[src/rtl/filter_frame_seq.sv]
// Frame sequencer for a KxK window filter: clears the datapath, walks col/row over accepted beats, then waits for results.
// in_ready is purely a function of state (high only in RUN); upstream beats stall while the sequencer clears, flushes or idles.
module filter_frame_seq #(
    parameter int IMG_W     = 640,
    parameter int IMG_H     = 480,
    parameter int Ope_Size  = 3,
    parameter int FLUSH_MAX = 1024
) (
    input  logic        clk,
    input  logic        rst,
    input  logic        start,
    input  logic        in_valid,
    output logic        in_ready,
    input  logic [8:0]  op_out,
    output logic        reflesh,
    output logic        win_en,
    output logic [15:0] col,
    output logic [15:0] row,
    output logic        busy,
    output logic        done,
    output logic        err
);

    localparam logic [2:0] S_IDLE  = 3'd0;
    localparam logic [2:0] S_CLEAR = 3'd1;
    localparam logic [2:0] S_RUN   = 3'd2;
    localparam logic [2:0] S_FLUSH = 3'd3;
    localparam logic [2:0] S_DONE  = 3'd4;

    localparam logic [15:0] KM1        = 16'(Ope_Size - 1);
    localparam logic [15:0] COL_LAST   = 16'(IMG_W - 1);
    localparam logic [15:0] ROW_LAST   = 16'(IMG_H - 1);
    localparam logic [31:0] EXPECT     = 32'((IMG_W - Ope_Size + 1) * (IMG_H - Ope_Size + 1));
    localparam logic [31:0] FLUSH_LAST = 32'(FLUSH_MAX - 1);

    logic [2:0]  state;
    logic [2:0]  state_nxt;
    logic [31:0] out_cnt;
    logic [31:0] out_cnt_nxt;
    logic [31:0] timer;
    logic        accept;
    logic        last_beat;
    logic        res_vld;
    logic        unused_pix;

    assign unused_pix = ^op_out[7:0];

    assign in_ready  = (state == S_RUN);
    assign reflesh   = (state == S_CLEAR);
    assign busy      = (state != S_IDLE);
    assign done      = (state == S_DONE);
    assign accept    = in_valid & in_ready;
    assign last_beat = accept & (col == COL_LAST) & (row == ROW_LAST);
    assign win_en    = accept & (row >= KM1) & (col >= KM1);

    // Results count only while the datapath is live; the counter saturates instead of wrapping.
    assign res_vld     = op_out[8] & ((state == S_RUN) | (state == S_FLUSH));
    assign out_cnt_nxt = (res_vld && out_cnt != 32'hFFFF_FFFF) ? out_cnt + 32'd1 : out_cnt;

    always_comb begin
        state_nxt = state;
        case (state)
            S_IDLE:  if (start) state_nxt = S_CLEAR;
            S_CLEAR: state_nxt = S_RUN;
            S_RUN:   if (last_beat) state_nxt = S_FLUSH;
            // The result arriving this cycle is included, so a late final result beats the timeout.
            S_FLUSH: if (out_cnt_nxt >= EXPECT || timer == FLUSH_LAST) state_nxt = S_DONE;
            S_DONE:  state_nxt = S_IDLE;
            default: state_nxt = S_IDLE;
        endcase
    end

    always_ff @(posedge clk or negedge rst) begin
        if (!rst) begin
            state   <= S_IDLE;
            col     <= '0;
            row     <= '0;
            out_cnt <= '0;
            timer   <= '0;
            err     <= 1'b0;
        end else begin
            state <= state_nxt;
            if (state == S_CLEAR) begin
                col     <= '0;
                row     <= '0;
                out_cnt <= '0;
                timer   <= '0;
                err     <= 1'b0;
            end else begin
                out_cnt <= out_cnt_nxt;
                if (accept) begin
                    if (col == COL_LAST) begin
                        col <= '0;
                        row <= (row == ROW_LAST) ? 16'd0 : row + 16'd1;
                    end else begin
                        col <= col + 16'd1;
                    end
                end
                if (state == S_FLUSH) begin
                    timer <= timer + 32'd1;
                    if (out_cnt_nxt < EXPECT && timer == FLUSH_LAST)
                        err <= 1'b1;
                end
            end
        end
    end

endmodule

[config.mk]
export PLATFORM = asap7
export DESIGN_NAME = filter_frame_seq
export DESIGN_NICKNAME = d
export VERILOG_FILES = /design/src/rtl/filter_frame_seq.sv
export SDC_FILE = /design/constraint.sdc
export NUM_CORES = 1
export LEC_CHECK = 0
export BUFFER_PORTS_ARGS = -buffer_cell BUFx4_ASAP7_75t_R
export CAP_MARGIN = 15
export CORE_MARGIN = 2
export CORE_UTILIZATION = 60
export CORNER = TC
export CTS_CLUSTER_DIAMETER = 50
export DETAILED_ROUTE_END_ITERATION = 10
export PLACE_DENSITY = 0.81
export SLEW_MARGIN = 20
export SYNTH_ARGS = -nofsm -noshare
export SYNTH_HDL_FRONTEND = slang
export SYNTH_SLANG_ARGS = --single-unit
export TNS_END_PERCENT = 50
[constraint.sdc]
# times in ps, capacitances in fF
create_clock -name clk -period 960 [get_ports clk]
set_clock_uncertainty 15 [all_clocks]
set_input_delay 48 -clock clk [delete_from_list [all_inputs] [get_ports clk]]
set_output_delay 48 -clock clk [all_outputs]
set_load 1 [all_outputs]
==> impl_metrics.env, run 1 <==
export IMPL_hpwl_mm=1.12
export IMPL_pwr_share_clk_pct=30.0
export IMPL_switching_share_pct=34.8
export IMPL_grt_pass1_wl_mm=2.54
export IMPL_cp_start_kind="flip-flop"
export IMPL_htreeDepth=3
export IMPL_crit_required_ps=897
export IMPL_grt_usage_pct=7.51
export IMPL_dieArea_um2=254
export IMPL_clk_latency_ps=67
export IMPL_yosys_area_top_type_share_pct=44.4
export IMPL_syn_area_per_cell_um2=0.140
export IMPL_power_share_sequential_pct=46.7
export IMPL_yosysSeqAreaShare_pct=44.4
export IMPL_reg2reg_setup_slack_ps=380
export IMPL_cts_sinks=100
export IMPL_switchingPower_w=0.0000750
export IMPL_drtAntennaViolNets=0
export IMPL_critical_path_class="flip-flop to output port"
export IMPL_min_period_over_period_pct=62.1
export IMPL_grt_pass1_vias=5450
export IMPL_setup_worst_path_end="reflesh"
export IMPL_gp_congestion=0.590
export IMPL_endpoint_kind="output port"
export IMPL_ys_ff_latch=100
export IMPL_p_comb_share_pct=23.2
export IMPL_rows=43
export IMPL_clk_path_buf_depth=2
export IMPL_outcome="completed"
export IMPL_firstDrtPassIters=4
export IMPL_synth_top_cell_by_area="DFFASRHQNx1"
export IMPL_startpoint="state[1]"
export IMPL_power_internal_w=0.000141
export IMPL_worst_hold_slack_ps=2.55
export IMPL_synth_area_leaders="DFFASRHQNx1, AND3x1, AND2x2"
export IMPL_postCtsSetupBuffers=0
export IMPL_ir_worst_vdd_mv=1.05
export IMPL_min_period_ps=596
export IMPL_hold_path_class="primary input to async pin"
export IMPL_setup_viol=0
export IMPL_cts_buffers=9
export IMPL_r2r_end="timer[29]"
export IMPL_cts_tree="built"
export IMPL_dr_total_vias=6114
export IMPL_final_nets=757
export IMPL_ys_types=30
export IMPL_rr_startpoint="timer[2]"
export IMPL_wirelength_mm=1.57
export IMPL_detail_route_wl_per_cell_um=1.89
export IMPL_slew_headroom_pct=53.7
export IMPL_area_delta_synth_final_pct=14.1
export IMPL_async_reset_ff_share_pct=100
export IMPL_post_dp_cell_area_um2=94.9
export IMPL_grt_overflow_total=0
export IMPL_arrival_ps=533
export IMPL_setup_tns_ps=0
export IMPL_max_cap_violations=0
export IMPL_drc=0
export IMPL_clk_pin_slew_ps=28
export IMPL_fin_util_pct=70.9
export IMPL_p_per_area_nw_per_um2=2210
export IMPL_final_cell_mix="DFFASRHQNx1, TIEHIx1, INVx1"
export IMPL_finalHoldViolCount=0
export IMPL_rsz0062_at_grt="no"
export IMPL_n_antenna_cell=0
export IMPL_portBuffers=42
export IMPL_p_leak_nw=77.3
export IMPL_maxSlewViolCount=0
export IMPL_finalInstanceArea_um2=97.4
export IMPL_cp_max_fo=57
export IMPL_mappedNetlistArea_um2=85.4
export IMPL_die_y_um=15.9
export IMPL_drt_vias_per_instance=7.33
export IMPL_fill_cells=661
export IMPL_dr_first_iter_drc_count=158
export IMPL_root_buffer="BUFx4"
export IMPL_grt_max_degree=101
export IMPL_start_util_pct=62.2
export IMPL_synthCells=609
export IMPL_synth_top_flop_cell="DFFASRHQNx1"
export IMPL_tightest_slew_ps=148
export IMPL_r2r_cells=9
export IMPL_timing_fmax_ghz=1.68
export IMPL_ys_warn_count=1
export IMPL_final_layout_size_suffix_gt1_share_pct=23.9
export IMPL_die_x_um=15.9
export IMPL_ios=51
export IMPL_coreArea_um2=137
-- worst min path at each step --
stage          cells after the start         to  slack [ps]
2_1_floorplan                      0     col[0]          12
3_3_place_gp                       2        err          55
3_5_place_dp                       2        err          56
4_1_cts                            1  timer[13]          16
5_1_grt                            3  timer[24]         0.6
6_report                           3  timer[24]           3
-- stage by stage --
step           power, W  instances  setup WS [ps]
2_1_floorplan  0.000137        708            420
3_3_place_gp   0.000151        815            394
3_5_place_dp   0.000152        815            387
4_1_cts        0.000215        830            365
5_1_grt        0.000223        834            340
6_report       0.000216        834            364
-- sequential cells by signal, summed over array words and instances (netlist names) --
name and cells:
timer 32, row 16, err 1, out_cnt 32
col 16, state 3
-- cells by family after synthesis --
kind of cell,after synthesis,synth area share (%)
xor gates and xnor gates,34,6.39
AOI/OAI and AO/OA,85,11.1
buffers and inverters,93,5.53
other,1,0.0512
and+or+nand+nor,296,32.6
DFF,100,44.4
-- Yosys cell counts, types with 2 or more instances --
cell type    number
BUFx2            21
AO21x1           23
NAND3x1           2
NAND2x1          30
INVx1            71
OR5x1            15
XNOR2x2          20
OAI21x1          29
OA211x2           6
DFFASRHQNx1     100
NOR3x1            6
AND5x1            5
XOR2x2           14
AND3x1           58
AO22x1            4
AND2x2           49
OR2x2            13
OR3x1            49
AND4x1           17
NOR2x1           22
AOI21x1           5
AO32x1            3
OR4x1            29
OA21x2           12
-- cell type report --
| cell class | count | area (um^2) | share of cell area (%) |
|---|---|---|---|
| clock buffer | 12 | 1.24 | 1.27 |
| clock inverter | 3 | 0.277 | 0.285 |
| inverter | 71 | 3.11 | 3.19 |
| multi-input combinational | 415 | 42.7 | 43.8 |
| sequential | 100 | 37.9 | 38.9 |
| tap | 86 | 2.51 | 2.58 |
| tie | 100 | 4.37 | 4.49 |
| timing repair buffer | 47 | 5.28 | 5.42 |
-- power groups by stage --
stage / clock network (W) / logic (W) / registers, W
after global placement: 0 / 0.0000480 / 0.000103
after CTS: 0.0000654 / 0.0000491 / 0.000101
after floorplan: 0 / 0.0000359 / 0.000101
after detailed placement: 0 / 0.0000489 / 0.000103
after global routing: 0.0000686 / 0.0000524 / 0.000102
final: 0.0000648 / 0.0000500 / 0.000101
-- critical path, stage by stage, from the launching register on --
cell	delay [ps]
DFFASRHQNx1	106
INVx1	75
OR3x1	88
BUFx3	87
INVx1	52
BUFx4	44
-- per-layer routing --
metal | routed length (um) | GRT usage, %
M6 | 0 | 0
M4 | 194 | 3.81
M2 | 545 | 16.4
M3 | 819 | 15.5
M7 | 0 | 0
M5 | 13 | 0.862
-- timing repair --
action | 4_1_cts | 5_1_grt
hold buffers | 0 | 2
hold endpoints to repair | 0 | 20
gates resized for setup | 0 | 0
Note: power is estimated with default switching activity, not from simulation.
==> inputs of run 2 (changes only) <==
--- a/config.mk
+++ b/config.mk
@@ -5,14 +5,15 @@
 export SDC_FILE = /design/constraint.sdc
 export NUM_CORES = 1
 export LEC_CHECK = 0
+export ABC_AREA = 1
 export BUFFER_PORTS_ARGS = -buffer_cell BUFx4_ASAP7_75t_R
 export CAP_MARGIN = 15
 export CORE_MARGIN = 2
-export CORE_UTILIZATION = 60
+export CORE_UTILIZATION = 55
 export CORNER = TC
 export CTS_CLUSTER_DIAMETER = 50
 export DETAILED_ROUTE_END_ITERATION = 10
-export PLACE_DENSITY = 0.81
+export PLACE_DENSITY = 0.78
 export SLEW_MARGIN = 20
 export SYNTH_ARGS = -nofsm -noshare
 export SYNTH_HDL_FRONTEND = slang
==> constraint.sdc (replaced) <==
# times in ps, capacitances in fF
create_clock -name clk -period 540 [get_ports clk]
set_clock_uncertainty 15 [all_clocks]
set_input_delay 27 -clock clk [delete_from_list [all_inputs] [get_ports clk]]
set_output_delay 27 -clock clk [all_outputs]
set_load 1 [all_outputs]
==> run 2 against run 1 <==
Count of clock-buffer cells in the layout down 2. Global-route usage down 0.095 points. Synthesized cell count up 23%. Sequential share of layout area down 4.4 points. Flip-flop and latch count unchanged. Worst hold slack better by 3.7 ps. Cell area up 13%. Highest routed layer unchanged. Critical path depth up 9. Power up 130%. Sequential power up 70%.
==> impl_metrics.env, run 2 <==
export IMPL_final_layout_size_suffix_gt1_share_pct=20.4
export IMPL_syn_area_per_cell_um2=0.129
export IMPL_finalInstanceArea_um2=110
export IMPL_min_period_over_period_pct=92.1
export IMPL_final_cell_mix="INVx1, NOR2x1, DFFASRHQNx1, TIEHIx1, NAND2x1"
export IMPL_cts_buffers=9
export IMPL_setup_tns_ps=0
export IMPL_power_w=0.000505
export IMPL_dieArea_um2=297
export IMPL_coreArea_um2=171
export IMPL_die_x_um=17.2
export IMPL_gp_congestion=0.573
export IMPL_dr_first_iter_drc_count=178
export IMPL_cp_start_kind="flip-flop"
export IMPL_drc=0
export IMPL_p_leak_nw=84.8
export IMPL_finalHoldViolCount=0
export IMPL_largest_registers="out_cnt: 32 flops, timer: 32 flops"
export IMPL_detail_route_wl_per_cell_um=1.81
export IMPL_ys_warn_count=1
export IMPL_die_y_um=17.2
export IMPL_final_common_cell="INVx1"
export IMPL_timing_fmax_ghz=2.01
export IMPL_synth_top_cell_by_area="DFFASRHQNx1"
export IMPL_startpoint="state[1]"
export IMPL_synthTopCellsByCount="INVx1, NOR2x1, DFFASRHQNx1"
export IMPL_slew_headroom_pct=55.6
export IMPL_setup_viol=0
export IMPL_grt_overflow_total=0
export IMPL_firstDrtPassIters=4
export IMPL_clk_path_buf_depth=2
export IMPL_grt_usage_pct=7.41
export IMPL_arrival_ps=536
export IMPL_async_reset_ff_share_pct=100
export IMPL_dr_total_vias=6681
export IMPL_clk_latency_ps=69
export IMPL_hpwl_mm=1.37
export IMPL_hold_path_class="primary input to flip-flop"
export IMPL_ys_types=37
export IMPL_mappedNetlistArea_um2=96.5
export IMPL_whs_path_depth=5
export IMPL_synthCells=748
export IMPL_n_antenna_cell=0
export IMPL_min_from="start"
export IMPL_portBuffers=42
export IMPL_grt_max_degree=69
export IMPL_tightest_slew_ps=142
export IMPL_root_buffer="BUFx4"
export IMPL_rr_startpoint="state[1]"
export IMPL_ios=51
export IMPL_post_dp_cell_area_um2=107
export IMPL_start_util_pct=56.5
export IMPL_cts_tree="built"
export IMPL_final_nets=911
export IMPL_synth_top_flop_cell="DFFASRHQNx1"
export IMPL_fin_cells=999
export IMPL_ir_worst_vdd_mv=1.55
export IMPL_yosys_area_top_type_share_pct=39.3
export IMPL_drtAntennaViolNets=0
export IMPL_rsz0062_at_grt="no"
export IMPL_htreeDepth=3
export IMPL_outcome="completed"
export IMPL_maxSlewViolCount=0
export IMPL_synth_area_leaders="DFFASRHQNx1, NOR2x1, NAND2x1"
export IMPL_cp_max_fo=14
export IMPL_area_delta_synth_final_pct=13.6
export IMPL_fin_util_pct=64.2
export IMPL_ys_ff_latch=100
export IMPL_wirelength_mm=1.81
export IMPL_postCtsSetupBuffers=0
export IMPL_critical_path_class="flip-flop to flip-flop"
export IMPL_grt_pass1_vias=6390
export IMPL_rows=48
export IMPL_r2r_cells=14
export IMPL_synth_most_common_cell="INVx1"
export IMPL_p_per_area_nw_per_um2=4600
export IMPL_clk_pin_slew_ps=32
export IMPL_cts_sinks=100
export IMPL_dp_cells=974
export IMPL_endpoint_kind="flip-flop"
export IMPL_min_period_ps=497
export IMPL_grt_pass1_wl_mm=2.98
export IMPL_ctsHoldBuffers=7
export IMPL_crit_required_ps=579
export IMPL_max_cap_violations=0
export IMPL_yosysSeqAreaShare_pct=39.3
export IMPL_drt_vias_per_instance=6.69
-- run 2: final cells by class --
type                       instances  area (um^2)
fill                             898         61.1
inverter                         123         5.41
timing repair buffer              56         5.54
clock buffer                      10         1.09
clock inverter                     6        0.889
tap                               96         2.80
multi-input combinational        508         51.7
tie                              100         4.37
sequential                       100         37.9
-- run 2: layer usage --
metal	share of wire (%)	GRT usage, %	vias up	wire, um
M5	1.7	1.41	0	31
M1	-	-	2603	-
M3	55	16.9	347	988
M4	8.3	1.90	51	149
M2	35	15.4	3680	636
M6	0	0	0	0
M7	0	0	-	0
-- run 2: logic make-up after synthesis --
kind of cell              count (synthesis)  synth area share, %
AOI/OAI and AO/OA                       131                 14.8
and+or+nand+nor                         352                 34.5
other                                     1               0.0453
buffers and inverters                   139                 7.16
xor gates and xnor gates                 25                 4.20
DFF                                     100                 39.3
-- run 2: critical path: stages (launching register included) --
cell and delay, ps:
DFFASRHQNx1 80, INVx1 39, AND3x1 63, OAI21x1 55
BUFx6f 42, NOR2x2 20, AOI21x1 13, NOR2x1 17
NOR2x1 19, NAND2x1 16, NOR2x1 13, NAND2x1 16
AOI21x1 15, AOI21x1 23, AND2x4 25
-- run 2: power by group --
part           internal, W  leakage, nW  switching, W  total (W)
registers         0.000153         14.4     0.0000191   0.000172
clock network    0.0000444         2.18     0.0000830   0.000127
logic            0.0000698         68.2      0.000136   0.000206
total             0.000267         84.8      0.000238   0.000505
-- run 2: stage by stage --
stage          worst slack (ps)  hold slack, ps
3_5_place_dp               53.8            49.3
2_1_floorplan               127           -9.16
3_3_place_gp               61.8            48.5
6_report                   42.8            6.28
5_1_grt                    25.5            2.14
4_1_cts                    46.1            2.48
-- run 2: worst paths after layout --
| check | to | slack [ps] |
|---|---|---|
| max reg2reg | state[2] | 43 |
| min | state[1] | 6 |
| max | state[2] | 43 |
| max in group asynchronous | out_cnt[11] | 443 |
| min in group asynchronous | out_cnt[28] | 10 |
| min reg2reg | timer[7] | 49 |
==> inputs of run 3 (changes only) <==
--- a/config.mk
+++ b/config.mk
@@ -14,6 +14,7 @@
 export CTS_CLUSTER_DIAMETER = 50
 export DETAILED_ROUTE_END_ITERATION = 10
 export PLACE_DENSITY = 0.78
+export RECOVER_POWER = 25
 export SLEW_MARGIN = 20
 export SYNTH_ARGS = -nofsm -noshare
 export SYNTH_HDL_FRONTEND = slang
==> run 3 against run 2 <==
Cell area shrank 0.11%. Global-route usage did not move. Worst hold slack worse by 0.54 ps. Wire length grew 0.17%. Count of clock-buffer cells in the layout did not move. Power shrank 0.13%. Sequential power is essentially flat. Critical path depth did not move. Cell count did not move.
==> impl_metrics.env, run 3 (synthesis results as in run 2) <==
export IMPL_outcome="completed"
export IMPL_dieArea_um2=297
export IMPL_endpoint_kind="flip-flop"
export IMPL_gp_congestion=0.573
export IMPL_maxSlewViolCount=0
export IMPL_pre_cts_slack_ps=53.8
export IMPL_firstDrtPassIters=4
export IMPL_wl_m4_um=145
export IMPL_final_common_cell="INVx1"
export IMPL_htreeDepth=3
export IMPL_p_leak_nw=84.6
export IMPL_detail_route_wl_per_cell_um=1.81
export IMPL_worst_hold_slack_ps=5.74
export IMPL_critical_path_class="flip-flop to flip-flop"
export IMPL_grt_usage_pct=7.41
export IMPL_setup_tns_ps=0
export IMPL_drt_m2_wl_um=640
export IMPL_min_period_ps=497
export IMPL_tightest_slew_ps=315
export IMPL_rows=48
export IMPL_crit_required_ps=578
export IMPL_max_cap_violations=0
export IMPL_cts_tree="built"
export IMPL_cp_top_family="simple AND/OR/NAND/NOR gates"
export IMPL_final_layout_size_suffix_gt1_share_pct=20.4
export IMPL_coreArea_um2=171
export IMPL_final_nets=911
export IMPL_grt_max_degree=69
export IMPL_clk_latency_ps=69
export IMPL_arrival_ps=535
export IMPL_wirelength_mm=1.81
export IMPL_dr_total_vias=6675
export IMPL_ios=51
export IMPL_cp_slowest_cell="DFFASRHQNx1"
export IMPL_cp_start_kind="flip-flop"
export IMPL_die_y_um=17.2
export IMPL_hpwl_mm=1.37
export IMPL_n_antenna_cell=0
export IMPL_cts_sinks=100
export IMPL_slew_headroom_pct=1.44
export IMPL_drt_vias_per_instance=6.68
export IMPL_path_buf_inv=2
export IMPL_die_x_um=17.2
export IMPL_slowest_delay_ps=81
export IMPL_clk_pin_slew_ps=32
export IMPL_start_util_pct=56.5
export IMPL_power_w=0.000504
export IMPL_ctsHoldBuffers=7
export IMPL_postCtsSetupBuffers=0
export IMPL_rsz0062_at_grt="no"
export IMPL_wl_m3_um=992
export IMPL_drc=0
export IMPL_cts_buffers=9
export IMPL_timing_fmax_ghz=2.01
export IMPL_setup_slack_ps=42.5
export IMPL_portBuffers=42
export IMPL_fill_cells=901
export IMPL_cp_max_fo=14
export IMPL_root_buffer="BUFx4"
export IMPL_finalHoldViolCount=0
export IMPL_grt_overflow_total=0
export IMPL_final_cell_mix="INVx1, NOR2x1, DFFASRHQNx1, TIEHIx1, NAND2x1"
export IMPL_hold_path_class="primary input to flip-flop"
export IMPL_ir_worst_vdd_mv=1.56
export IMPL_dr_first_iter_drc_count=187
export IMPL_drtAntennaViolNets=0
export IMPL_largest_registers="out_cnt: 32 flops, timer: 32 flops"
export IMPL_grt_pass1_wl_mm=2.98
export IMPL_grt_pass1_vias=6390
export IMPL_setup_viol=0
export IMPL_area_delta_synth_final_pct=13.5
export IMPL_p_per_area_nw_per_um2=4600
export IMPL_crit_path_cell_trace="INVx1 -> AND3x1 -> OAI21x1 -> BUFx6f -> NOR2x2 -> AOI21x1 -> NOR2x1 -> NOR2x1 -> NAND2x1 -> NOR2x1 -> NAND2x1 -> AOI21x1 -> AOI21x1 -> AND2x4"
export IMPL_clk_path_buf_depth=2
export IMPL_min_period_over_period_pct=92.1
[run 3: metal layers]
layer / up-vias / share of wire, % / GRT usage [%]
M1: 2603 / - / -
M2: 3693 / 35 / 15.4
M3: 331 / 55 / 16.9
M4: 48 / 8.0 / 1.90
M5: 0 / 1.7 / 1.41
M6: 0 / 0 / 0
M7: - / 0 / 0
[run 3: final cells by class]
cell class / instances / area [um^2] / share of cell area (%)
inverters: 123 / 5.41 / 4.94
flip-flops and latches: 100 / 37.9 / 34.6
clock inverters: 6 / 0.889 / 0.812
multi-input cells: 508 / 51.7 / 47.2
clock buffers: 10 / 1.09 / 0.998
tie cells: 100 / 4.37 / 3.99
repair buffers: 56 / 5.42 / 4.95
well taps: 96 / 2.80 / 2.55
[run 3: worst reg2reg max path: cells and delay by family (launching register included)]
family / cells / stage delay, ps
AND/OR/NAND/NOR: 8 / 193
buffers and inverters: 2 / 83
flip-flops: 1 / 81
AO/OA/AOI/OAI: 4 / 110
[run 3: power breakdown]
group / internal [W] / total (W) / switching, W
Sequential: 0.000153 / 0.000172 / 0.0000191
Combinational: 0.0000695 / 0.000205 / 0.000136
Clock: 0.0000444 / 0.000127 / 0.0000826
Total: 0.000267 / 0.000504 / 0.000238
[run 3: worst paths after layout]
path / startpoint / endpoint / slack, ps / depth (start not counted)
min in group asynchronous: rst / row[1] / 37 / 5
worst min register to register: timer[7] / timer[7] / 49 / 1
worst min-delay path: start / state[1] / 6 / 5
worst max register to register: state[1] / state[2] / 43 / 14
worst max-delay path: state[1] / state[2] / 43 / 14
max in group asynchronous: rst / timer[17] / 366 / 5
[run 3: through the flow]
stage,instance area (um^2),cells,utilization (%)
2_1_floorplan,101,847,-
3_3_place_gp,107,974,62.6
3_5_place_dp,107,974,62.6
4_1_cts,110,997,64.1
5_1_grt,110,999,64.2
6_report,110,999,64.2
